This run uses the IHP SG13G2 PDK with a modified .lib file. The gates' delay, capacitance and power values were changed, so the results differ from those of the original IHP SG13G2. The other PDK files (.lef, .gds, wire RC) are unchanged.

**config.mk**
```make
export PLATFORM = ihp-sg13g2
export DESIGN_NAME = vidmem_write_controller_flat
export DESIGN_NICKNAME = d
export VERILOG_FILES = /design/src/rtl/vidmem_write_controller_pkg.sv /design/src/rtl/vidmem_write_controller_if.sv /design/src/rtl/vidmem_cmd_fifo.sv /design/src/rtl/vidmem_write_controller.sv /design/src/flat_wrapper.sv
export SDC_FILE = /design/constraint.sdc
export NUM_CORES = 1
export LEC_CHECK = 0
export BUFFER_PORTS_ARGS = -buffer_cell sg13g2_buf_1
export CAP_MARGIN = 20
export CORE_UTILIZATION = 50
export CTS_BUF_LIST = sg13g2_buf_2
export CTS_CLUSTER_DIAMETER = 100
export DETAILED_ROUTE_END_ITERATION = 8
export LIB_FILES = /design/modified/sg13g2_stdcell_typ_1p20V_25C.lib
export PLACE_DENSITY = 0.78
export SETUP_SLACK_MARGIN = 0.2
export SLEW_MARGIN = 20
export SYNTH_ARGS = -nofsm -noshare
export SYNTH_HDL_FRONTEND = slang
export SYNTH_SLANG_ARGS = --single-unit
```
**constraint.sdc**
```tcl
create_clock -name clk -period 0.8 [get_ports clk]
set_input_delay 0.08 -clock clk [delete_from_list [all_inputs] [get_ports clk]]
set_output_delay 0.08 -clock clk [all_outputs]
set_load 0.02 [all_outputs]
```
**src/rtl/vidmem_write_controller_pkg.sv**
```systemverilog
// vidmem_write_controller_pkg: text geometry, opcodes and command record for the video memory write sequencer
package vidmem_write_controller_pkg;
  localparam int TEXT_COLS = 80;
  localparam int TEXT_ROWS = 30;
  localparam int COL_W = 8;
  localparam int ROW_W = 6;
  localparam int VAL_W = 16;
  localparam int OP_W = 3;
  typedef enum logic [OP_W-1:0] {
    VCMD_NOP = 3'd0,
    VCMD_PUTCHAR = 3'd1,
    VCMD_GOTO = 3'd2,
    VCMD_NEWLINE = 3'd3,
    VCMD_CLEAR_SCREEN = 3'd4,
    VCMD_CLEAR_EOL = 3'd5
  } vcmd_t;
  typedef enum logic {IDLE, FILL} state_t;
  typedef struct packed {
    logic [OP_W-1:0] op;
    logic [COL_W-1:0] x;
    logic [ROW_W-1:0] y;
    logic [VAL_W-1:0] value;
  } cmd_t;
endpackage

```
**src/rtl/vidmem_write_controller_if.sv**
```systemverilog
// vidmem_write_controller_if: terminal command handshake between host decoder and write sequencer
interface vidmem_write_controller_if;
  import vidmem_write_controller_pkg::*;
  logic cmd_valid;
  logic cmd_ready;
  logic [OP_W-1:0] cmd_op;
  logic [COL_W-1:0] cmd_x;
  logic [ROW_W-1:0] cmd_y;
  logic [VAL_W-1:0] cmd_value;
  modport master (output cmd_valid, cmd_op, cmd_x, cmd_y, cmd_value, input cmd_ready);
  modport slave (input cmd_valid, cmd_op, cmd_x, cmd_y, cmd_value, output cmd_ready);
endinterface

```
**src/rtl/vidmem_cmd_fifo.sv**
```systemverilog
// vidmem_cmd_fifo: generic synchronous FIFO; a push into a full FIFO succeeds when a pop happens on the same edge
module vidmem_cmd_fifo #(
  parameter int W = 8,
  parameter int DEPTH = 4
) (
  input  logic clk,
  input  logic rst,
  input  logic push,
  input  logic pop,
  input  logic [W-1:0] din,
  output logic [W-1:0] dout,
  output logic full,
  output logic empty
);
  localparam int AW = DEPTH > 1 ? $clog2(DEPTH) : 1;
  logic [W-1:0] mem [DEPTH];
  logic [AW-1:0] wp, rp;
  logic [AW:0] cnt;
  logic do_push, do_pop;
  assign full = cnt == (AW+1)'(DEPTH);
  assign empty = cnt == '0;
  assign do_pop = pop && !empty;
  assign do_push = push && (!full || do_pop);
  assign dout = mem[rp];
  always_ff @(posedge clk) begin
    if (rst) begin
      wp <= '0;
      rp <= '0;
      cnt <= '0;
    end else begin
      if (do_push) begin
        mem[wp] <= din;
        wp <= wp == AW'(DEPTH-1) ? '0 : wp + 1'b1;
      end
      if (do_pop) rp <= rp == AW'(DEPTH-1) ? '0 : rp + 1'b1;
      cnt <= cnt + (AW+1)'(do_push) - (AW+1)'(do_pop);
    end
  end
endmodule

```
**src/rtl/vidmem_write_controller.sv**
```systemverilog
// vidmem_write_controller: turns terminal commands into single-cell video memory writes; VIDMEM_CMD_FIFO_EN adds a 4-deep command FIFO
module vidmem_write_controller
  import vidmem_write_controller_pkg::*;
#(
  parameter int COLS = TEXT_COLS,
  parameter int ROWS = TEXT_ROWS
) (
  input  logic clk,
  input  logic reset,
  vidmem_write_controller_if.slave cmd,
  output logic write,
  output logic [COL_W-1:0] xtextwrite,
  output logic [ROW_W-1:0] ytextwrite,
  output logic [VAL_W-1:0] value,
  output logic [COL_W-1:0] cursor_x,
  output logic [ROW_W-1:0] cursor_y,
  output logic busy
);
  localparam logic [COL_W-1:0] XMAX = COL_W'(COLS-1);
  localparam logic [ROW_W-1:0] YMAX = ROW_W'(ROWS-1);
  state_t state, state_n;
  logic eol, eol_n, write_n, idle, last, s_valid;
  logic [COL_W-1:0] xw_n, cx_n;
  logic [ROW_W-1:0] yw_n, cy_n;
  logic [VAL_W-1:0] val_n;
  cmd_t s_cmd;
  assign idle = state == IDLE;
  assign busy = !idle;
`ifdef VIDMEM_CMD_FIFO_EN
  logic full, empty;
  assign cmd.cmd_ready = !full && !reset;
  assign s_valid = !empty;
  vidmem_cmd_fifo #(.W($bits(cmd_t)), .DEPTH(4)) u_fifo (
    .clk(clk),
    .rst(reset),
    .push(cmd.cmd_valid && cmd.cmd_ready),
    .pop(idle),
    .din({cmd.cmd_op, cmd.cmd_x, cmd.cmd_y, cmd.cmd_value}),
    .dout(s_cmd),
    .full(full),
    .empty(empty)
  );
`else
  assign cmd.cmd_ready = idle && !reset;
  assign s_valid = cmd.cmd_valid;
  assign s_cmd = {cmd.cmd_op, cmd.cmd_x, cmd.cmd_y, cmd.cmd_value};
`endif
  // the write address registers double as the fill walker
  assign last = xtextwrite == XMAX && (eol || ytextwrite == YMAX);
  always_comb begin
    state_n = state;
    write_n = 1'b0;
    xw_n = xtextwrite;
    yw_n = ytextwrite;
    val_n = value;
    eol_n = eol;
    cx_n = cursor_x;
    cy_n = cursor_y;
    if (!idle) begin
      if (last) state_n = IDLE;
      else begin
        write_n = 1'b1;
        xw_n = xtextwrite == XMAX ? '0 : xtextwrite + 1'b1;
        yw_n = xtextwrite == XMAX ? ytextwrite + 1'b1 : ytextwrite;
      end
    end else if (s_valid) begin
      case (s_cmd.op)
        VCMD_PUTCHAR: begin
          write_n = 1'b1;
          xw_n = cursor_x;
          yw_n = cursor_y;
          val_n = s_cmd.value;
          cx_n = cursor_x == XMAX ? '0 : cursor_x + 1'b1;
          cy_n = cursor_x != XMAX ? cursor_y : cursor_y == YMAX ? '0 : cursor_y + 1'b1;
        end
        VCMD_GOTO: begin
          cx_n = s_cmd.x > XMAX ? XMAX : s_cmd.x;
          cy_n = s_cmd.y > YMAX ? YMAX : s_cmd.y;
        end
        VCMD_NEWLINE: begin
          cx_n = '0;
          cy_n = cursor_y == YMAX ? '0 : cursor_y + 1'b1;
        end
        VCMD_CLEAR_SCREEN: begin
          state_n = FILL;
          write_n = 1'b1;
          xw_n = '0;
          yw_n = '0;
          val_n = s_cmd.value;
          eol_n = 1'b0;
          cx_n = '0;
          cy_n = '0;
        end
        VCMD_CLEAR_EOL: begin
          state_n = FILL;
          write_n = 1'b1;
          xw_n = cursor_x;
          yw_n = cursor_y;
          val_n = s_cmd.value;
          eol_n = 1'b1;
        end
        default: ;
      endcase
    end
  end
  always_ff @(posedge clk) begin
    if (reset) begin
      state <= IDLE;
      write <= 1'b0;
      xtextwrite <= '0;
      ytextwrite <= '0;
      value <= '0;
      eol <= 1'b0;
      cursor_x <= '0;
      cursor_y <= '0;
    end else begin
      state <= state_n;
      write <= write_n;
      xtextwrite <= xw_n;
      ytextwrite <= yw_n;
      value <= val_n;
      eol <= eol_n;
      cursor_x <= cx_n;
      cursor_y <= cy_n;
    end
  end
endmodule

```
**src/flat_wrapper.sv**
```systemverilog
// flat-port wrapper written by rule: the top's interface ports become plain ports
module vidmem_write_controller_flat import vidmem_write_controller_pkg::*;
#(
  parameter int COLS = TEXT_COLS,
  parameter int ROWS = TEXT_ROWS
)
  (clk, reset, write, xtextwrite, ytextwrite, value, cursor_x, cursor_y, busy, cmd_cmd_valid, cmd_cmd_op, cmd_cmd_x, cmd_cmd_y, cmd_cmd_value, cmd_cmd_ready);
  vidmem_write_controller_if cmd_i ();
  input  logic clk;
  input  logic reset;
  output logic write;
  output logic [COL_W-1:0] xtextwrite;
  output logic [ROW_W-1:0] ytextwrite;
  output logic [VAL_W-1:0] value;
  output logic [COL_W-1:0] cursor_x;
  output logic [ROW_W-1:0] cursor_y;
  output logic busy;
  input wire logic [$bits(cmd_i.cmd_valid)-1:0] cmd_cmd_valid;
  input wire logic [$bits(cmd_i.cmd_op)-1:0] cmd_cmd_op;
  input wire logic [$bits(cmd_i.cmd_x)-1:0] cmd_cmd_x;
  input wire logic [$bits(cmd_i.cmd_y)-1:0] cmd_cmd_y;
  input wire logic [$bits(cmd_i.cmd_value)-1:0] cmd_cmd_value;
  output wire logic [$bits(cmd_i.cmd_ready)-1:0] cmd_cmd_ready;
  assign cmd_i.cmd_valid = cmd_cmd_valid;
  assign cmd_i.cmd_op = cmd_cmd_op;
  assign cmd_i.cmd_x = cmd_cmd_x;
  assign cmd_i.cmd_y = cmd_cmd_y;
  assign cmd_i.cmd_value = cmd_cmd_value;
  assign cmd_cmd_ready = cmd_i.cmd_ready;
  vidmem_write_controller #(.COLS(COLS), .ROWS(ROWS)) u_core (.clk(clk), .reset(reset), .cmd(cmd_i), .write(write), .xtextwrite(xtextwrite), .ytextwrite(ytextwrite), .value(value), .cursor_x(cursor_x), .cursor_y(cursor_y), .busy(busy));
endmodule
```
**ihp-sg13g2_excerpts/config.mk**
```make
# From ihp-sg13g2/config.mk (excerpt)
# The design's config.mk overrides what is set with ?=.
export DONT_USE_CELLS += \
sg13g2_lgcp_1 \
sg13g2_sighold \
sg13g2_slgcp_1 \
sg13g2_dfrbp_2
export CORE_MARGIN ?= 17.5
export PLACE_DENSITY ?= 0.65
export MIN_ROUTING_LAYER    ?= Metal2
export MAX_ROUTING_LAYER    ?= Metal5
```
**ihp-sg13g2_excerpts/tech.lef**
```lef
# From ihp-sg13g2/lef/sg13g2_tech.lef (excerpt)
LAYER Metal1
  TYPE ROUTING ;
  DIRECTION HORIZONTAL ;
  PITCH 0.42 ;
  WIDTH 0.16 ;
END Metal1
LAYER Metal2
  TYPE ROUTING ;
  DIRECTION VERTICAL ;
  PITCH 0.48 ;
  WIDTH 0.20 ;
END Metal2
LAYER Metal3
  TYPE ROUTING ;
  DIRECTION HORIZONTAL ;
  PITCH 0.42 ;
  WIDTH 0.20 ;
END Metal3
LAYER Metal4
  TYPE ROUTING ;
  DIRECTION VERTICAL ;
  PITCH 0.48 ;
  WIDTH 0.20 ;
END Metal4
LAYER Metal5
  TYPE ROUTING ;
  DIRECTION HORIZONTAL ;
  PITCH 0.42 ;
  WIDTH 0.20 ;
END Metal5
# From ihp-sg13g2/lef/sg13g2_stdcell.lef (excerpt)
SITE CoreSite
  CLASS CORE ;
  SIZE 0.48 BY 3.78 ;
END CoreSite
```
**ihp-sg13g2_excerpts/setRC.tcl**
```tcl
# From ihp-sg13g2/setRC.tcl (excerpt)
# Resistance in kohm and capacitance in pF, per um of wire. Final timing uses extracted values instead.
set_layer_rc -layer Metal2 -resistance 2.53519E-03 -capacitance 1.69121E-04
set_layer_rc -layer Metal3 -resistance 1.54329E-03 -capacitance 1.82832E-04
set_layer_rc -layer Metal4 -resistance 6.31424E-04 -capacitance 1.66454E-04
set_layer_rc -layer Metal5 -resistance 6.84051E-04 -capacitance 8.57431E-05
set_wire_rc -signal -resistance 2.07259E-03 -capacitance 1.73072E-04
set_wire_rc -clock -resistance 2.48603E-03 -capacitance 1.44812E-04
```
**ihp-sg13g2_excerpts/modified/cells.lib**
```liberty
/* modified .lib (not the original values) */
/* An excerpt, not the whole library; the values are the modified ones that the flow read. Cells:
   for some kinds of gate, the type with the most total area after synthesis (run 1). Some cells of
   the worst setup path after layout (run 1) are included. Some of that path's arcs have their delay
   table, with only the index points near the path's slews and loads. Of an arc's conditions, only
   those that set its delay on the path are kept. The other tables are samples, cut to their first
   index points. Other cells, attributes and tables are omitted. */
/* /design/modified/sg13g2_stdcell_typ_1p20V_25C.lib (modified) */
library (sg13g2_stdcell_typ_1p20V_25C) {
  delay_model : table_lookup;
  capacitive_load_unit (1,pf);
  leakage_power_unit : "1pW";
  time_unit : "1ns";
  voltage_unit : "1V";
  input_threshold_pct_fall : 50;
  input_threshold_pct_rise : 50;
  nom_voltage : 1.2;
  output_threshold_pct_fall : 50;
  output_threshold_pct_rise : 50;
  slew_lower_threshold_pct_fall : 20;
  slew_lower_threshold_pct_rise : 20;
  slew_upper_threshold_pct_fall : 80;
  slew_upper_threshold_pct_rise : 80;
  power_lut_template (POWER_7x7ds1) {
    variable_1 : input_transition_time;
    variable_2 : total_output_net_capacitance;
  }
  lu_table_template (TIMING_DELAY_7x7ds1) {
    variable_1 : input_net_transition;
    variable_2 : total_output_net_capacitance;
  }
  power_lut_template (passive_POWER_7x1ds1) {
    variable_1 : input_transition_time;
  }
  cell (sg13g2_a21o_1) {
    area : 12.7008;
    pin (X) {
      direction : "output";
      function : "((A1*A2)+B1)";
      max_capacitance : 0.3;
      timing () {
        related_pin : "B1";
        timing_sense : positive_unate;
        timing_type : combinational;
        when : "(A1 * !A2)";
        cell_rise (TIMING_DELAY_7x7ds1) {
          index_1 ("0.0186, 0.0966");
          index_2 ("0.001, 0.0234");
          values ( \
            "0.0444309, 0.100113", \
            "0.0730368, 0.130029" \
          );
        }
      }
    }
    pin (A1) {
      direction : "input";
      capacitance : 0.002473;
    }
    pin (A2) {
      direction : "input";
      capacitance : 0.00255468;
    }
    pin (B1) {
      direction : "input";
      capacitance : 0.00239478;
    }
  }
  cell (sg13g2_a21oi_1) {
    area : 9.072;
    cell_leakage_power : 111.043;
    pin (Y) {
      direction : "output";
      function : "!((A1*A2)+B1)";
      max_capacitance : 0.3;
      internal_power () {
        related_pin : "B1";
        rise_power (POWER_7x7ds1) {
          index_1 ("0.0186, 0.0966");
          index_2 ("0.001, 0.0234, 0.039");
          values ( \
            "0.0020284, 0.00243311, 0.00239577", \
            "0.00197463, 0.00220801, 0.00225145" \
          );
        }
      }
    }
    pin (A1) {
      direction : "input";
      capacitance : 0.00274267;
    }
    pin (A2) {
      direction : "input";
      capacitance : 0.00277504;
    }
    pin (B1) {
      direction : "input";
      capacitance : 0.00261924;
    }
  }
  cell (sg13g2_a221oi_1) {
    area : 14.5152;
    pin (Y) {
      direction : "output";
      function : "!((A1*A2)+(B1*B2)+C1)";
      max_capacitance : 0.3;
      timing () {
        related_pin : "B1";
        timing_sense : negative_unate;
        timing_type : combinational;
        when : "(A1 * !A2 * B2 * !C1)";
        cell_fall (TIMING_DELAY_7x7ds1) {
          index_1 ("0.0186, 0.0966, 0.174");
          index_2 ("0.001, 0.0234");
          values ( \
            "0.0383869, 0.118056", \
            "0.0648776, 0.153608", \
            "0.0817403, 0.184985" \
          );
        }
      }
    }
    pin (A1) {
      direction : "input";
      capacitance : 0.00269956;
    }
    pin (A2) {
      direction : "input";
      capacitance : 0.00273225;
    }
    pin (B1) {
      direction : "input";
      capacitance : 0.00266132;
    }
    pin (B2) {
      direction : "input";
      capacitance : 0.00274874;
    }
    pin (C1) {
      direction : "input";
      capacitance : 0.00259887;
    }
  }
  cell (sg13g2_and2_1) {
    area : 9.072;
    cell_leakage_power : 224.304;
    pin (X) {
      direction : "output";
      function : "(A*B)";
      max_capacitance : 0.3;
      timing () {
        related_pin : "A";
        timing_sense : positive_unate;
        timing_type : combinational;
        cell_rise (TIMING_DELAY_7x7ds1) {
          index_1 ("0.0186, 0.0966, 0.174");
          index_2 ("0.001, 0.0234");
          values ( \
            "0.0391155, 0.0796984", \
            "0.0581074, 0.0992645", \
            "0.0705705, 0.112215" \
          );
        }
      }
    }
    pin (A) {
      direction : "input";
      capacitance : 0.00221203;
    }
    pin (B) {
      direction : "input";
      capacitance : 0.00220642;
    }
  }
  cell (sg13g2_buf_1) {
    area : 7.2576;
    cell_leakage_power : 115.833;
    pin (X) {
      direction : "output";
      function : "A";
      max_capacitance : 0.3;
    }
    pin (A) {
      direction : "input";
      capacitance : 0.00183335;
    }
  }
  cell (sg13g2_buf_2) {
    area : 9.072;
    pin (X) {
      direction : "output";
      function : "A";
      max_capacitance : 0.6;
      timing () {
        related_pin : "A";
        timing_sense : positive_unate;
        timing_type : combinational;
        cell_rise (TIMING_DELAY_7x7ds1) {
          index_1 ("0.0966, 0.174, 0.3294");
          index_2 ("0.001, 0.0468, 0.078");
          values ( \
            "0.0626506, 0.110364, 0.139655", \
            "0.0788811, 0.127587, 0.156923", \
            "0.102371, 0.15391, 0.182768" \
          );
        }
      }
    }
    pin (A) {
      direction : "input";
      capacitance : 0.0021216;
    }
  }
  cell (sg13g2_dfrbpq_1) {
    area : 48.9888;
    cell_leakage_power : 903.613;
    pin (Q) {
      direction : "output";
      function : "IQ";
      max_capacitance : 0.3;
    }
    pin (CLK) {
      direction : "input";
      capacitance : 0.00224344;
      internal_power () {
        rise_power (passive_POWER_7x1ds1) {
          index_1 ("0.0186, 0.0966");
          values ( \
            "0.00662808, 0.0063963" \
          );
        }
      }
    }
    pin (D) {
      direction : "input";
      capacitance : 0.00114989;
    }
    pin (RESET_B) {
      direction : "input";
      capacitance : 0.00412019;
    }
    ff (IQ,IQN) {
      clear : "RESET_B'";
      clocked_on : "CLK";
      next_state : "D";
    }
  }
  cell (sg13g2_dfrbpq_2) {
    area : 50.8032;
    pin (Q) {
      direction : "output";
      function : "IQ";
      max_capacitance : 0.6;
      timing () {
        related_pin : "CLK";
        timing_sense : non_unate;
        timing_type : rising_edge;
        cell_fall (TIMING_DELAY_7x7ds1) {
          index_1 ("0.0186, 0.0966");
          index_2 ("0.001, 0.0468");
          values ( \
            "0.0917378, 0.126043", \
            "0.112405, 0.146671" \
          );
        }
      }
    }
    pin (CLK) {
      direction : "input";
      capacitance : 0.00225104;
    }
    pin (D) {
      direction : "input";
      capacitance : 0.00115286;
    }
    pin (RESET_B) {
      direction : "input";
      capacitance : 0.00415588;
    }
    ff (IQ,IQN) {
      clear : "RESET_B'";
      clocked_on : "CLK";
      next_state : "D";
    }
  }
  cell (sg13g2_inv_1) {
    area : 5.4432;
    cell_leakage_power : 52.9227;
    pin (Y) {
      direction : "output";
      function : "!(A)";
      max_capacitance : 0.3;
      timing () {
        related_pin : "A";
        timing_sense : negative_unate;
        timing_type : combinational;
        cell_rise (TIMING_DELAY_7x7ds1) {
          index_1 ("0.0186, 0.0966, 0.174");
          index_2 ("0.001, 0.0234, 0.039");
          values ( \
            "0.0117219, 0.0483912, 0.0730381", \
            "0.022705, 0.072606, 0.0982349", \
            "0.0281918, 0.0917871, 0.120405" \
          );
        }
      }
    }
    pin (A) {
      direction : "input";
      capacitance : 0.00220794;
    }
  }
  cell (sg13g2_mux2_1) {
    area : 18.144;
    cell_leakage_power : 335.021;
    pin (X) {
      direction : "output";
      function : "(!S*A0)+(S*A1)";
      max_capacitance : 0.3;
      timing () {
        related_pin : "A0";
        timing_sense : positive_unate;
        timing_type : combinational;
        cell_rise (TIMING_DELAY_7x7ds1) {
          index_1 ("0.0186, 0.0966");
          index_2 ("0.001, 0.0234, 0.039");
          values ( \
            "0.074652, 0.141382, 0.183326", \
            "0.108209, 0.175254, 0.217289" \
          );
        }
      }
    }
    pin (A0) {
      direction : "input";
      capacitance : 0.00230786;
    }
    pin (A1) {
      direction : "input";
      capacitance : 0.00239423;
    }
    pin (S) {
      direction : "input";
      capacitance : 0.00419176;
    }
  }
  cell (sg13g2_nand2_1) {
    area : 7.2576;
    cell_leakage_power : 95.0574;
    pin (Y) {
      direction : "output";
      function : "!(A*B)";
      max_capacitance : 0.3;
      internal_power () {
        related_pin : "B";
        rise_power (POWER_7x7ds1) {
          index_1 ("0.0186, 0.0966, 0.174");
          index_2 ("0.001, 0.0234");
          values ( \
            "0.00174552, 0.00187754", \
            "0.00160901, 0.00175573", \
            "0.00171311, 0.00170054" \
          );
        }
      }
    }
    pin (A) {
      direction : "input";
      capacitance : 0.00219331;
    }
    pin (B) {
      direction : "input";
      capacitance : 0.00226337;
    }
  }
  cell (sg13g2_nand3b_1) {
    area : 12.7008;
    pin (Y) {
      direction : "output";
      function : "!(!A_N*B*C)";
      max_capacitance : 0.3;
      timing () {
        related_pin : "A_N";
        timing_sense : positive_unate;
        timing_type : combinational;
        cell_fall (TIMING_DELAY_7x7ds1) {
          index_1 ("0.0186, 0.0966");
          index_2 ("0.001, 0.0234, 0.039");
          values ( \
            "0.0639644, 0.179808, 0.258198", \
            "0.0904756, 0.206335, 0.284949" \
          );
        }
      }
    }
    pin (A_N) {
      direction : "input";
      capacitance : 0.00168915;
    }
    pin (B) {
      direction : "input";
      capacitance : 0.00225955;
    }
    pin (C) {
      direction : "input";
      capacitance : 0.00227228;
    }
  }
  cell (sg13g2_nor2_1) {
    area : 7.2576;
    cell_leakage_power : 130.19;
    pin (Y) {
      direction : "output";
      function : "!(A+B)";
      max_capacitance : 0.3;
      timing () {
        related_pin : "A";
        timing_sense : negative_unate;
        timing_type : combinational;
        cell_rise (TIMING_DELAY_7x7ds1) {
          index_1 ("0.0186, 0.0966");
          index_2 ("0.001, 0.0234, 0.039");
          values ( \
            "0.0281051, 0.115854, 0.176006", \
            "0.0439591, 0.136707, 0.197061" \
          );
        }
      }
    }
    pin (A) {
      direction : "input";
      capacitance : 0.00288865;
    }
    pin (B) {
      direction : "input";
      capacitance : 0.00277311;
    }
  }
  cell (sg13g2_o21ai_1) {
    area : 9.072;
    cell_leakage_power : 148.169;
    pin (Y) {
      direction : "output";
      function : "!((A1+A2)*B1)";
      max_capacitance : 0.3;
      timing () {
        related_pin : "A1";
        timing_sense : negative_unate;
        timing_type : combinational;
        cell_rise (TIMING_DELAY_7x7ds1) {
          index_1 ("0.0186, 0.0966");
          index_2 ("0.001, 0.0234");
          values ( \
            "0.0387681, 0.129704", \
            "0.055302, 0.148499" \
          );
        }
      }
    }
    pin (A1) {
      direction : "input";
      capacitance : 0.00279839;
    }
    pin (A2) {
      direction : "input";
      capacitance : 0.0027727;
    }
    pin (B1) {
      direction : "input";
      capacitance : 0.00266399;
    }
  }
  cell (sg13g2_or2_1) {
    area : 9.072;
    pin (X) {
      direction : "output";
      function : "(A+B)";
      max_capacitance : 0.3;
      timing () {
        related_pin : "B";
        timing_sense : positive_unate;
        timing_type : combinational;
        cell_fall (TIMING_DELAY_7x7ds1) {
          index_1 ("0.0186, 0.0966, 0.174");
          index_2 ("0.001, 0.0234");
          values ( \
            "0.0705334, 0.123652", \
            "0.0967411, 0.150569", \
            "0.115329, 0.170399" \
          );
        }
      }
    }
    pin (A) {
      direction : "input";
      capacitance : 0.00207375;
    }
    pin (B) {
      direction : "input";
      capacitance : 0.00192958;
    }
  }
  cell (sg13g2_or4_1) {
    area : 14.5152;
    cell_leakage_power : 177.476;
    pin (X) {
      direction : "output";
      function : "(A+B+C+D)";
      max_capacitance : 0.3;
    }
    pin (A) {
      direction : "input";
      capacitance : 0.00217379;
    }
    pin (B) {
      direction : "input";
      capacitance : 0.00209761;
    }
    pin (C) {
      direction : "input";
      capacitance : 0.00207009;
    }
    pin (D) {
      direction : "input";
      capacitance : 0.00200112;
    }
  }
  cell (sg13g2_tiehi) {
    area : 7.2576;
    cell_leakage_power : 70.8406;
    pin (L_HI) {
      direction : "output";
      function : "1";
    }
  }
  cell (sg13g2_xnor2_1) {
    area : 14.5152;
    cell_leakage_power : 259.04;
    pin (Y) {
      direction : "output";
      function : "!(A^B)";
      max_capacitance : 0.3;
      timing () {
        related_pin : "A";
        timing_sense : non_unate;
        timing_type : combinational;
        cell_rise (TIMING_DELAY_7x7ds1) {
          index_1 ("0.0186, 0.0966, 0.174");
          index_2 ("0.001, 0.0234");
          values ( \
            "0.0446048, 0.15286", \
            "0.067189, 0.179238", \
            "0.0812187, 0.202021" \
          );
        }
      }
    }
    pin (A) {
      direction : "input";
      capacitance : 0.00590288;
    }
    pin (B) {
      direction : "input";
      capacitance : 0.00534273;
    }
  }
}
```
Results with the modified .lib:
After elaboration in Yosys (flattened, before gate mapping) --
Index checks and enable logic that the tools add are counted. Widths: inputs -> output; s select.
Operators by class: equal/unequal tests 13, add/sub/neg operators 4, muxes and demuxes 25, reduce and logical (&&, ||, !) cells 19, magnitude comparators 2, bitwise gates (word level) 1
Operators by type and width (count):
- $mux 8 | 6
- $mux 6 | 7
- $pmux 6 s4 | 1
- $pmux 8 s3 | 1
- $add 8x1->8 const B | 2
- $eq 8x7->1 const B | 2
- $pmux 8 s2 | 1
- $add 6x1->6 const B | 2
- $eq 6x5->1 const B | 2
- $pmux 6 s2 | 1
- $reduce_and 3->1 | 4
- $gt 8x7->1 const B | 1
- $ne 8x7->1 const B | 1
- $reduce_and 4->1 | 2
- $mux 1 | 7
- $eq 3x2->1 const B | 2
- $eq 3x3->1 const B | 2
- $gt 6x5->1 const B | 1
- $ne 2x2->1 const B | 3
- $reduce_bool 3->1 | 2
- $reduce_or 2->1 | 3
- $reduce_bool 2->1 | 2
- $reduce_bool 4->1 | 1
- $eq 3x1->1 const B | 1
- other kinds (6) | 7
Storage, ports and cells: bits in registers 47, logic and storage cells 72, input port bits 36, output and inout bits 47

Longest topological paths before layout --
Gate-level depths: netlist (run 1).
depth in word-level cells 5, depth in mapped cells 8, mapped depth without buffers 5

Worst setup path after synthesis (run 1) --
No wires, ideal clock.
kind flip-flop to flip-flop, start reg u_core.cursor_x[2], end reg u_core.cursor_y[5], arrival 0.707 ns, data required time 0.734 ns, setup slack 0.027 ns, cell stages (with the launch flop) 8, period minus slack after synthesis 0.773 ns, path buffers 2, library setup time 0.066 ns, cells stage by stage dfrbpq_1 -> and4_1 -> buf_8 -> nand3_1 -> a21o_1 -> buf_4 -> or4_1 -> a21oi_2
Between the ends: word-level cells in the longest chain between the ends 3
Ends and longest elaborated chain:
- from (decl) | RTL line vidmem_write_controller.sv:15 | output logic [COL_W-1:0] cursor_x,
- from (signal assigned) | RTL line vidmem_write_controller.sv:123 | cursor_x <= cx_n;
- $ne 8x7->1 | RTL line vidmem_write_controller.sv:74 | cy_n = cursor_x != XMAX ? cursor_y : cursor_y == YMAX ? '0 : cursor_y + 1'b1;
- $ne 2x2->1 (no line)
- $reduce_and 4->1 (no line)
- to (signal assigned) | RTL line vidmem_write_controller.sv:124 | cursor_y <= cy_n;
- to (decl) | RTL line vidmem_write_controller.sv:16 | output logic [ROW_W-1:0] cursor_y,
Every way passes these cells. A chain may end at the register's enable or synchronous reset.

Worst setup path after layout (run 1) --
start reg u_core.ytextwrite[1], end reg u_core.xtextwrite[1]
Between the ends: word-level cells in the longest chain between the ends 5
Ends and longest elaborated chain:
- from (decl) | RTL line vidmem_write_controller.sv:13 | output logic [ROW_W-1:0] ytextwrite,
- from (signal assigned) | RTL line vidmem_write_controller.sv:120 | ytextwrite <= yw_n;
- $eq 6x5->1 | RTL line vidmem_write_controller.sv:49 | assign last = xtextwrite == XMAX && (eol || ytextwrite == YMAX);
- $logic_or 1x1->1 | RTL line vidmem_write_controller.sv:49
- $logic_and 1x1->1 | RTL line vidmem_write_controller.sv:49
- $ne 2x2->1 (no line)
- $reduce_and 3->1 (no line)
- to (signal assigned) | RTL line vidmem_write_controller.sv:119 | xtextwrite <= xw_n;
- to (decl) | RTL line vidmem_write_controller.sv:12 | output logic [COL_W-1:0] xtextwrite,
Every way passes these cells.

The excerpt's cells in the synthesized netlist (run 1) --
Cells by type:
- dfrbpq_1 | count 47, area 2302.5 µm²
- a21oi_1 | count 50, area 453.6 µm²
- nand2_1 | count 51, area 370.1 µm²
- o21ai_1 | count 29, area 263.1 µm²
- a21o_1 | count 14, area 177.8 µm²
- nor2_1 | count 22, area 159.7 µm²
- buf_1 | count 17, area 123.4 µm²
- and2_1 | count 13, area 117.9 µm²
- a221oi_1 | count 7, area 101.6 µm²
- inv_1 | count 14, area 76.2 µm²
- or4_1 | count 3, area 43.5 µm²
- buf_2 | count 4, area 36.3 µm²
- or2_1 | count 4, area 36.3 µm²
- xnor2_1 | count 2, area 29.0 µm²
- nand3b_1 | count 2, area 25.4 µm²
- mux2_1 | count 1, area 18.1 µm²
- tiehi | count 1, area 7.3 µm²
- other types (14) | count 88, area 944.9 µm²
- total | count 369, area 5286.7 µm²

Slew, load and delay along the final worst setup path (run 1) --
Loads are pin plus wire capacitance. Wire resistance can move a delay away from a plain table lookup.
Launch: kind flip-flop to flip-flop, clock arrival at the launching flip-flop 0.1524 ns
Arc by arc:
- dfrbpq_2 | arc CLK->Q, transitions rise->fall, input wire delay 0.0000 ns, input slew 0.0449 ns, output load 0.0092 pF, arc delay 0.1048 ns
- nand3b_1 | arc A_N->Y, transitions fall->fall, input wire delay 0.0001 ns, input slew 0.0155 ns, output load 0.0102 pF, arc delay 0.1103 ns
- or2_1 | arc B->X, transitions fall->fall, input wire delay 0.0001 ns, input slew 0.0892 ns, output load 0.0090 pF, arc delay 0.1133 ns
- a221oi_1 | arc A1->Y, transitions fall->rise, input wire delay 0.0001 ns, input slew 0.0367 ns, output load 0.0078 pF, arc delay 0.1467 ns
- buf_2 | arc A->X, transitions rise->rise, input wire delay 0.0001 ns, input slew 0.1355 ns, output load 0.0353 pF, arc delay 0.1065 ns
- a21o_1 | arc B1->X, transitions rise->rise, input wire delay 0.0003 ns, input slew 0.0556 ns, output load 0.0051 pF, arc delay 0.0682 ns
- a221oi_1 | arc B1->Y, transitions rise->fall, input wire delay 0.0000 ns, input slew 0.0297 ns, output load 0.0030 pF, arc delay 0.0496 ns
End of the path: arrival 0.8526 ns, data required time 0.8866 ns, setup slack 0.0340 ns

Results with the modified .lib:
==> summary.txt, run 1 <==
Outcome
  – Status: completed

Power
  – Comb pwr share: 18.5%
  – Leakage: 271 nW
  – Total power: 3.35 mW
  – Peak VDD IR: 6.59 mV
  – Pint: 2.43 mW
  – Clock Power Share: 21.0%
  – Sw frac: 27.5%
  – Seq pwr share: 60.5%
  – Power density cells: 465 mW/mm^2
  – P_sw: 920 uW

Clock tree
  – CTS tree: done
  – CTS max path bufs: 2
  – H-tree levels: 3
  – TritonCTS buffer count: 9
  – Root buf cell: buf_2
  – Worst-skew pair later-pin latency: 160 ps
  – Clock sink total: 47
  – Worst-path clk slew: 40 ps
  – Cts hold-fix bufs: 0

Floorplan
  – Tap cells: 0
  – Floorplan row count: 26
  – Die footprint: 0.0190 mm^2
  – Initial core utilization: 52.6%
  – Die height: 138 um
  – Chip width: 138 um
  – Placeable Area: 0.0100 mm^2
  – IO Pins: 83

Drt
  – WL Metal2: 7560 um
  – Wirelength, routed: 13,900 um
  – Via count: 3,386
  – Length of routed Metal4 wiring: 773 um
  – Residual DRC: 0
  – Vias per cell: 5.98
  – Metal3 wire length: 5530 um
  – DR pass1 iterations: 4
  – Number of DRC markers in iteration 0: 320
  – Wire per inst: 24.5 um
  – Routed Antenna Nets: 0

Yosys
  – Post-synth top flop: dfrbpq_1
  – Yosys cell types: 31
  – Synth area leader: dfrbpq_1
  – Synthesis Warnings: 1
  – Top cells by area, synth: dfrbpq_1 (44%), a21oi_1 (8.6%), nand2_1 (7.0%), o21ai_1 (5.0%), a21o_1 (3.4%)
  – Top cell type's share of synthesized area: 43.6%
  – Flops & latches, synth: 47
  – Mapped cell area: 0.00529 mm^2
  – Fraction of the yosys area taken by sequential cells: 43.6%
  – Most frequent cell after synthesis: nand2_1
  – Syn avg cell area: 14.3 um^2
  – Cell count after synthesis: 369
  – Commonest cells in the netlist: nand2_1 (51), a21oi_1 (50), dfrbpq_1 (47)

Worst setup path
  – Slowest-stage cell, CP: a221oi_1
  – Critical Path Sink Type: register
  – CP startpoint kind: register
  – Setup Crit Path Kind: register to register
  – CP arrival: 850 ps
  – CP dominant cell by count: a221oi_1
  – CP Cell Sequence: nand3b_1 > or2_1 > a221oi_1 > buf_2 > a21o_1 > a221oi_1
  – CP Data Required Time: 890 ps
  – Critical Path Max Stage Delay: 150 ps
  – Maximum fanout along the worst path: 8

STA
  – Peak Freq: 1310 MHz
  – Worst Skew: 7.92 ps
  – Worst rel slew slack: 91.9%
  – Max-fanout violation count: 0
  – Hold slack: 45.8 ps
  – RSZ-0062 raised after global routing: yes
  – Setup TNS: 0 ps
  – Fin crit share: 95.8%
  – Final Critical Period: 766 ps
  – Setup violators final: 0
  – Slew Limit Fails: 0
  – Hold Fails Final Rpt: 0
  – Worst slew pin tran: 202 ps

Place
  – Placer Congestion: 0.545
  – Dpl cells: 515
  – Placement-stage cell area: 0.00634 mm^2
  – Hpwl dp: 9770 um
  – Count of input and output buffers: 82

Final layout
  – Post-layout instance count excluding filler cells: 566
  – Finished Cell Area: 0.00720 mm^2
  – Antenna fix cells: 0
  – Count of nets after finishing: 597
  – Share of layout cells above drive strength 1: 21.0%
  – Synthesis-to-finish area growth: 36.1%

Global routing
  – Initial antenna violation count: 0
  – Total track usage: 8.84%
  – Global-route wire length before repair: 19,400 um
  – Vias in the first global route: 3,025
  – Largest net degree at the start of global routing: 9
  – GR Overflow Total: 0

Min path
  – Worst hold path type: input pin to register

Run
  – # Max-Cap Violations: 0
==> layout make-up <==
type                    instances  area, um^2
fillers                       487        2850
clock buffers                  15         136
tie cells                      47         341
repair buffers                160        1390
multi-input cells             282        2910
flip-flops and latches         47        2340
inverters                      14        78.0
clock inverters                 1        5.44
==> power by group through the flow <==
stage	Combinational, mW	Clock, mW	Sequential [mW]
after global routing	0.682	0.813	2.03
after CTS	0.517	0.730	2.02
after floorplan	0.274	0	2.09
final	0.620	0.704	2.02
after detailed placement	0.481	0	2.05
after global placement	0.468	0	2.04
==> worst paths after layout <==
| check | start | end | slack (ps) | cells past startpoint |
|---|---|---|---|---|
| setup / recovery | u_core.ytextwrite[1] | u_core.xtextwrite[1] | 30 | 6 |
| hold / removal | cmd_cmd_value[7] | u_core.value[7] | 50 | 3 |
| setup reg to reg | u_core.ytextwrite[1] | u_core.xtextwrite[1] | 30 | 6 |
| hold reg to reg | u_core.xtextwrite[3] | u_core.xtextwrite[3] | 160 | 2 |
==> kinds of logic (layout without fill, tap and decap cells) <==
group	count (synthesis)	after routing	synth area share [%]
XOR/XNOR	2	2	0.549
AND/OR/NAND/NOR	167	167	28.3
AO/OA/AOI/OAI	112	112	21.4
other	1	47	0.137
buffers and inverters	39	190	5.73
flip-flops	47	47	43.6
multiplexers	1	1	0.343
==> registers in the layout, indices dropped and copies added, names as in the netlist <==
| register | count |
|---|---|
| u_core.value | 16 |
| u_core.cursor_x | 8 |
| u_core.xtextwrite | 8 |
| u_core.cursor_y | 6 |
| u_core.ytextwrite | 6 |
| u_core.eol | 1 |
| u_core.state | 1 |
| u_core.write | 1 |
==> metal layers <==
| layer | vias up | GRT usage (%) | part of all wire, % |
|---|---|---|---|
| Metal1 | 1674 | - | - |
| Metal2 | 1549 | 23.8 | 54 |
| Metal3 | 159 | 12.9 | 40 |
| Metal4 | 4 | 0 | 5.6 |
| Metal5 | - | 0 | 0.11 |
==> critical path: cells and delay by family (launching register included) <==
family          cells  cell delay, ps
flops               1             100
buf+inv             1             110
compound gates      3             270
simple gates        2             220
==> layout by cell type (no fill, tap or decap), types with 18 or more instances in the layout <==
master	Yosys	layout
buf_2	4	39
nand2_2	0	18
tiehi	1	47
nand2_1	51	33
a21oi_2	1	27
a21oi_1	50	24
o21ai_1	29	29
buf_1	17	126
dfrbpq_1	47	29
nor2_1	22	21
dfrbpq_2	0	18
==> per-stage QoR <==
| step | utilization, % | setup WS (ps) |
|---|---|---|
| 6_report | 71.6 | 34.0 |
| 5_1_grt | 71.6 | 3.85 |
| 4_1_cts | 66.6 | 98.2 |
| 3_5_place_dp | 63.1 | 41.8 |
| 3_3_place_gp | 63.1 | 55.6 |
| 2_1_floorplan | - | 83.9 |
==> timing repair <==
action | in CTS | in global routing
setup buffers | 18 | 17
resized for setup | 29 | 67
pin swaps | 20 | 40
endpoints found under the setup margin | 43 | 47
Power figures use the tool's default switching activity.
==> run 2: changes to the inputs <==
--- a/config.mk
+++ b/config.mk
@@ -13,6 +13,7 @@
 export DETAILED_ROUTE_END_ITERATION = 8
 export LIB_FILES = /design/modified/sg13g2_stdcell_typ_1p20V_25C.lib
 export PLACE_DENSITY = 0.78
+export RECOVER_POWER = 100
 export SETUP_SLACK_MARGIN = 0.2
 export SLEW_MARGIN = 20
 export SYNTH_ARGS = -nofsm -noshare
Results with the modified .lib:
==> run 2 against run 1 <==
Effect of this change:
- clock power fell by 0.9%
- global-route usage unchanged
- register-to-register slack gained 20 ps
- non-clock buffer count stayed put
- highest routed layer unchanged
- worst setup slack improved by 21 ps
- sequential share of layout area increased by 0.23 points
- wire length shrank 0.27%
- utilization decreased by 1.1 points
- critical path depth did not move
- fmax up 2.8%
- critical endpoint unchanged
- clock-buffer cell count stayed put
- total power decreased by 0.83%
- critical path type unchanged
==> summary.txt, run 2 (synthesis gave the netlist of run 1 again) <==
Outcome
  – Status: completed

Final layout
  – Count of nets after finishing: 597
  – Max FFs per register: 16
  – Reg with most FFs: u_core.value
  – Share of layout cells above drive strength 1: 15.5%
  – Top flop regs: u_core.value: 16 flops, u_core.cursor_x: 8 flops, u_core.xtextwrite: 8 flops
  – Post-layout instance count excluding filler cells: 566
  – Synthesis-to-finish area growth: 34.0%
  – Antenna fix cells: 0
  – Commonest non-fill, non-tap cell in the layout: buf_1
  – Leading cell types in the layout, fill and taps excluded: buf_1 (134), tiehi (47), dfrbpq_1 (40)

Clock tree
  – TritonCTS buffer count: 9
  – CTS max path bufs: 2
  – H-tree levels: 3
  – Root buf cell: buf_2
  – Worst-path clk slew: 40 ps
  – Clock sink total: 47
  – Worst-skew pair later-pin latency: 160 ps
  – CTS tree: done

Drt
  – Via count: 3,400
  – Number of DRC markers in iteration 0: 287
  – Vias per cell: 6.01
  – Wire per inst: 24.4 um
  – Routed Antenna Nets: 0
  – Residual DRC: 0
  – DR pass1 iterations: 5
  – Wirelength, routed: 13,800 um

STA
  – Worst rel slew slack: 91.6%
  – Hold Fails Final Rpt: 0
  – RSZ-0062 raised after global routing: yes
  – Worst Skew: 7.38 ps
  – Final Critical Period: 745 ps
  – Max-fanout violation count: 0
  – Setup violators final: 0
  – Worst slew pin tran: 210 ps
  – Hold slack: 42.2 ps
  – Fin crit share: 93.1%
  – Peak Freq: 1340 MHz
  – Slew Limit Fails: 0

Floorplan
  – Initial core utilization: 52.6%
  – Placeable Area: 0.0100 mm^2
  – Floorplan row count: 26
  – Tap cells: 0
  – Chip width: 138 um
  – Die height: 138 um
  – IO Pins: 83
  – Die footprint: 0.0190 mm^2

Global routing
  – Largest net degree at the start of global routing: 9
  – Initial antenna violation count: 0
  – GR Overflow Total: 0
  – Global-route wire length before repair: 19,400 um
  – Total track usage: 8.84%
  – Vias in the first global route: 3,025

Power
  – P_sw: 905 uW
  – Sw frac: 27.3%
  – Peak VDD IR: 5.98 mV
  – Power density cells: 469 mW/mm^2
  – Comb pwr share: 18.2%
  – Clock Power Share: 21.0%
  – Seq pwr share: 60.8%
  – Pint: 2.41 mW
  – Leakage: 272 nW

Min path
  – Hold worst-path end: u_core.value[8]
  – Hold path start: cmd_cmd_value[8]
  – Worst hold path type: input pin to register
  – Min-Delay Path Depth: 3

Worst setup path
  – Critical Path Sink Type: register
  – CP Data Required Time: 880 ps
  – Critical Path Max Stage Delay: 140 ps
  – CP dominant cell by count: a221oi_1
  – R2R Path Start: u_core.xtextwrite[1]
  – Worst reg-to-reg setup slack: 50 ps
  – CP Cell Sequence: and4_1 > nand3_1 > a221oi_1 > buf_2 > a21o_1 > a221oi_1
  – CP arrival: 830 ps
  – FF-to-FF path depth: 6
  – Setup Crit Path Kind: register to register
  – CP startpoint kind: register
  – Reg2reg end: u_core.xtextwrite[1]
  – Maximum fanout along the worst path: 8
  – Slowest-stage cell, CP: a221oi_1

Place
  – Count of input and output buffers: 82
  – Placer Congestion: 0.545
  – Hpwl dp: 9770 um
  – Dpl cells: 515

Run
  – # Max-Cap Violations: 0
## run 2: cell type report
cell class / count / area (um^2)
timing repair buffer: 160 / 1360
inverter: 14 / 78.0
clock buffer: 15 / 136
fill: 512 / 2960
multi-input combinational: 282 / 2840
clock inverter: 1 / 5.44
tie: 47 / 341
sequential: 47 / 2320
## run 2: what timing repair did
item	4_1_cts	5_1_grt
gates resized for setup	29	67
hold buffers	0	0
setup endpoints to repair	43	47
setup buffers	18	17
pin swaps	20	40
## run 2: worst max-delay path by stage
stage	startpoint	to	slack [ps]
4_1_cts	u_core.ytextwrite[1]	u_core.xtextwrite[1]	100
2_1_floorplan	u_core.cursor_x[0]	u_core.cursor_y[5]	80
5_1_grt	u_core.state	u_core.ytextwrite[4]	-1
3_3_place_gp	cmd_cmd_op[1]	u_core.cursor_y[4]	60
6_report	u_core.xtextwrite[1]	u_core.xtextwrite[1]	50
3_5_place_dp	u_core.ytextwrite[1]	u_core.xtextwrite[1]	40
## run 2: power groups by stage
stage	Clock (mW)	Combinational (mW)	Sequential (mW)
CTS	0.730	0.517	2.02
detailed placement	0	0.481	2.05
global route	0.813	0.666	2.02
floorplan	0	0.274	2.09
finish	0.698	0.603	2.02
global placement	0	0.468	2.04
## run 2: per-stage QoR
step,setup TNS (ps),util (%),area [um^2],worst slack (ps),total power [mW]
floorplan,0,-,5720,83.9,2.37
global placement,0,63.1,6340,55.6,2.51
detailed placement,0,63.1,6340,41.8,2.53
CTS,0,66.6,6700,98.2,3.27
global route,-1.22,70.5,7080,-1.22,3.50
finish,0,70.5,7080,54.8,3.32
## run 2: worst max-delay path, delay by kind of cell, from the launching register on
| kind | cells | cell delay (ps) |
|---|---|---|
| and+or+nand+nor | 2 | 200 |
| AOI/OAI and AO/OA | 3 | 260 |
| buffers and inverters | 1 | 100 |
| DFF | 1 | 120 |
## run 2: per-layer routing
| metal | wire length, um | GRT usage (%) | part of all wire, % | vias up |
|---|---|---|---|---|
| Metal5 | 28 | 0 | 0.20 | - |
| Metal4 | 872 | 0 | 6.3 | 3 |
| Metal3 | 5500 | 12.9 | 40 | 181 |
| Metal2 | 7440 | 23.8 | 54 | 1540 |
| Metal1 | - | - | - | 1676 |
==> run 3: changes to the inputs <==
--- a/config.mk
+++ b/config.mk
@@ -7,6 +7,7 @@
 export LEC_CHECK = 0
 export BUFFER_PORTS_ARGS = -buffer_cell sg13g2_buf_1
 export CAP_MARGIN = 20
+export CORE_ASPECT_RATIO = 0.9
 export CORE_UTILIZATION = 50
 export CTS_BUF_LIST = sg13g2_buf_2
 export CTS_CLUSTER_DIAMETER = 100
Results with the modified .lib:
==> run 3 against run 2 <==
Effect of this change:
- worst setup slack lost 58 ps
- die area about the same
- utilization rose by 1.1 points
- combinational power increased by 3.6%
- first-iteration DRC count decreased by 20%
- the run now ends with negative setup slack unresolved
- wire length decreased by 0.96%
- hold slack lost 11 ps
==> summary.txt, run 3 (synthesis gave the netlist of run 1 again) <==
Outcome
  – Status: complete, but fails checks
  – Failing checks: negative setup slack

STA
  – Peak Freq: 1240 MHz
  – Worst slew pin tran: 167 ps
  – Fin crit share: 100%
  – Final Critical Period: 804 ps
  – Worst rel slew slack: 93.3%
  – Hold Fails Final Rpt: 0
  – Worst Skew: 13.3 ps
  – Setup violators final: 1
  – Slew Limit Fails: 0
  – Setup WS post-layout: -3.68 ps
  – Hold slack: 31.6 ps
  – RSZ-0062 raised after global routing: yes
  – Max-fanout violation count: 0

Place
  – Placer Congestion: 0.517
  – DP Worst Slack: 17.2 ps
  – Placement-stage cell area: 0.00635 mm^2
  – Count of input and output buffers: 82
  – Hpwl dp: 9690 um

Worst setup path
  – CP bufs+invs: 3
  – CP startpoint kind: register
  – Maximum fanout along the worst path: 4
  – FF-to-FF path depth: 8
  – Reg2reg end: u_core.ytextwrite[0]
  – Critical Path Sink Type: register
  – Setup Crit Path Kind: register to register
  – CP Cell Sequence: nand3b_1 > buf_1 > buf_1 > o21ai_1 > a22oi_1 > buf_1 > nand2b_1 > a21oi_1
  – Slowest-stage cell, CP: a22oi_1
  – Family with the most delay on the worst path: compound AO/OA/AOI/OAI gates
  – CP dominant cell by count: buf_1
  – Worst reg-to-reg setup slack: -4 ps
  – CP arrival: 900 ps
  – R2R Path Start: u_core.ytextwrite[5]
  – CP Data Required Time: 890 ps
  – Critical Path Max Stage Delay: 120 ps

Global routing
  – Largest net degree at the start of global routing: 9
  – Global-route wire length before repair: 20,100 um
  – Total track usage: 9.20%
  – Initial antenna violation count: 0
  – GR Overflow Total: 0
  – Vias in the first global route: 3,210

Drt
  – Routed Antenna Nets: 0
  – Vias per cell: 5.86
  – Wire per inst: 23.5 um
  – Residual DRC: 0
  – Number of DRC markers in iteration 0: 230
  – Wirelength, routed: 13,700 um
  – Via count: 3,414
  – DR pass1 iterations: 4

Final layout
  – Antenna fix cells: 0
  – Reg with most FFs: u_core.value
  – Util after Layout: 71.6%
  – Synthesis-to-finish area growth: 38.3%
  – Commonest non-fill, non-tap cell in the layout: buf_1
  – Finished Cell Area: 0.00731 mm^2
  – Share of layout cells above drive strength 1: 13.7%
  – Top flop regs: u_core.value: 16 flops, u_core.cursor_x: 8 flops, u_core.xtextwrite: 8 flops
  – Count of nets after finishing: 614
  – Leading cell types in the layout, fill and taps excluded: buf_1 (154), tiehi (47), a21oi_1 (43)
  – Max FFs per register: 16

Clock tree
  – H-tree levels: 3
  – CTS max path bufs: 2
  – TritonCTS buffer count: 9
  – Clock sink total: 47
  – Worst-path clk slew: 50 ps
  – Root buf cell: buf_2
  – CTS tree: done
  – Cts hold-fix bufs: 0
  – Worst-skew pair later-pin latency: 160 ps

Floorplan
  – IO Pins: 83
  – Die footprint: 0.0190 mm^2
  – Floorplan row count: 25
  – Chip width: 143 um
  – Die height: 133 um
  – Tap cells: 0
  – Initial core utilization: 51.8%
  – Placeable Area: 0.0102 mm^2

Min path
  – Hold path start: cmd_cmd_value[13]
  – Min-Delay Path Depth: 3
  – Hold worst-path end: u_core.value[13]
  – Worst hold path type: input pin to register

Power
  – Total power: 3.35 mW
  – Power density cells: 459 mW/mm^2
  – Leakage: 271 nW
  – Peak VDD IR: 7.18 mV

Run
  – # Max-Cap Violations: 0
run 3: cell count changes in the layout (fill, tap and decap cells not counted), sizes merged:
cell / before / now
buf: 175 / 192
run 3: worst max path at each step:
stage | startpoint | to | cells after the start
global route | u_core.ytextwrite[5] | u_core.ytextwrite[0] | 8
finish | u_core.ytextwrite[5] | u_core.ytextwrite[0] | 8
global placement | cmd_cmd_op[2] | u_core.ytextwrite[3] | 7
CTS | u_core.ytextwrite[5] | u_core.xtextwrite[2] | 7
floorplan | u_core.cursor_x[0] | u_core.cursor_y[5] | 7
detailed placement | cmd_cmd_op[2] | u_core.ytextwrite[3] | 7
run 3: timing repair:
action | in CTS | in global routing
pin swaps | 55 | 27
setup buffers | 28 | 23
endpoints found under the setup margin | 45 | 50
resized for setup | 65 | 38
run 3: routing by layer:
layer	GRT usage (%)	wire [um]	up-vias	share of wire, %
Metal2	23.6	7410	1532	54
Metal4	0.262	854	0	6.2
Metal1	-	-	1712	-
Metal3	13.9	5440	170	40
Metal5	0	0	-	0
run 3: worst min-delay path, stage by stage:
cell and delay (ps):
buf_1 30, nand2_1 20, a21oi_1 40
run 3: per-stage QoR:
step / std cells / TNS, ps
2_1_floorplan: 415 / 0
3_3_place_gp: 516 / 0
3_5_place_dp: 516 / 0
4_1_cts: 560 / 0
5_1_grt: 583 / -199
6_report: 583 / -3.68
run 3: area by class of cell:
type,count,area (um^2)
tie cells,47,341
inverters,14,78.0
clock inverters,1,5.44
repair buffers,177,1620
multi-input cells,282,2810
flip-flops and latches,47,2320
clock buffers,15,136
fillers,510,2900
run 3: power by group:
group          switching (mW)  internal, mW
clock                   0.477         0.231
combinational           0.397         0.228
sequential             0.0441          1.97
total                   0.918          2.43
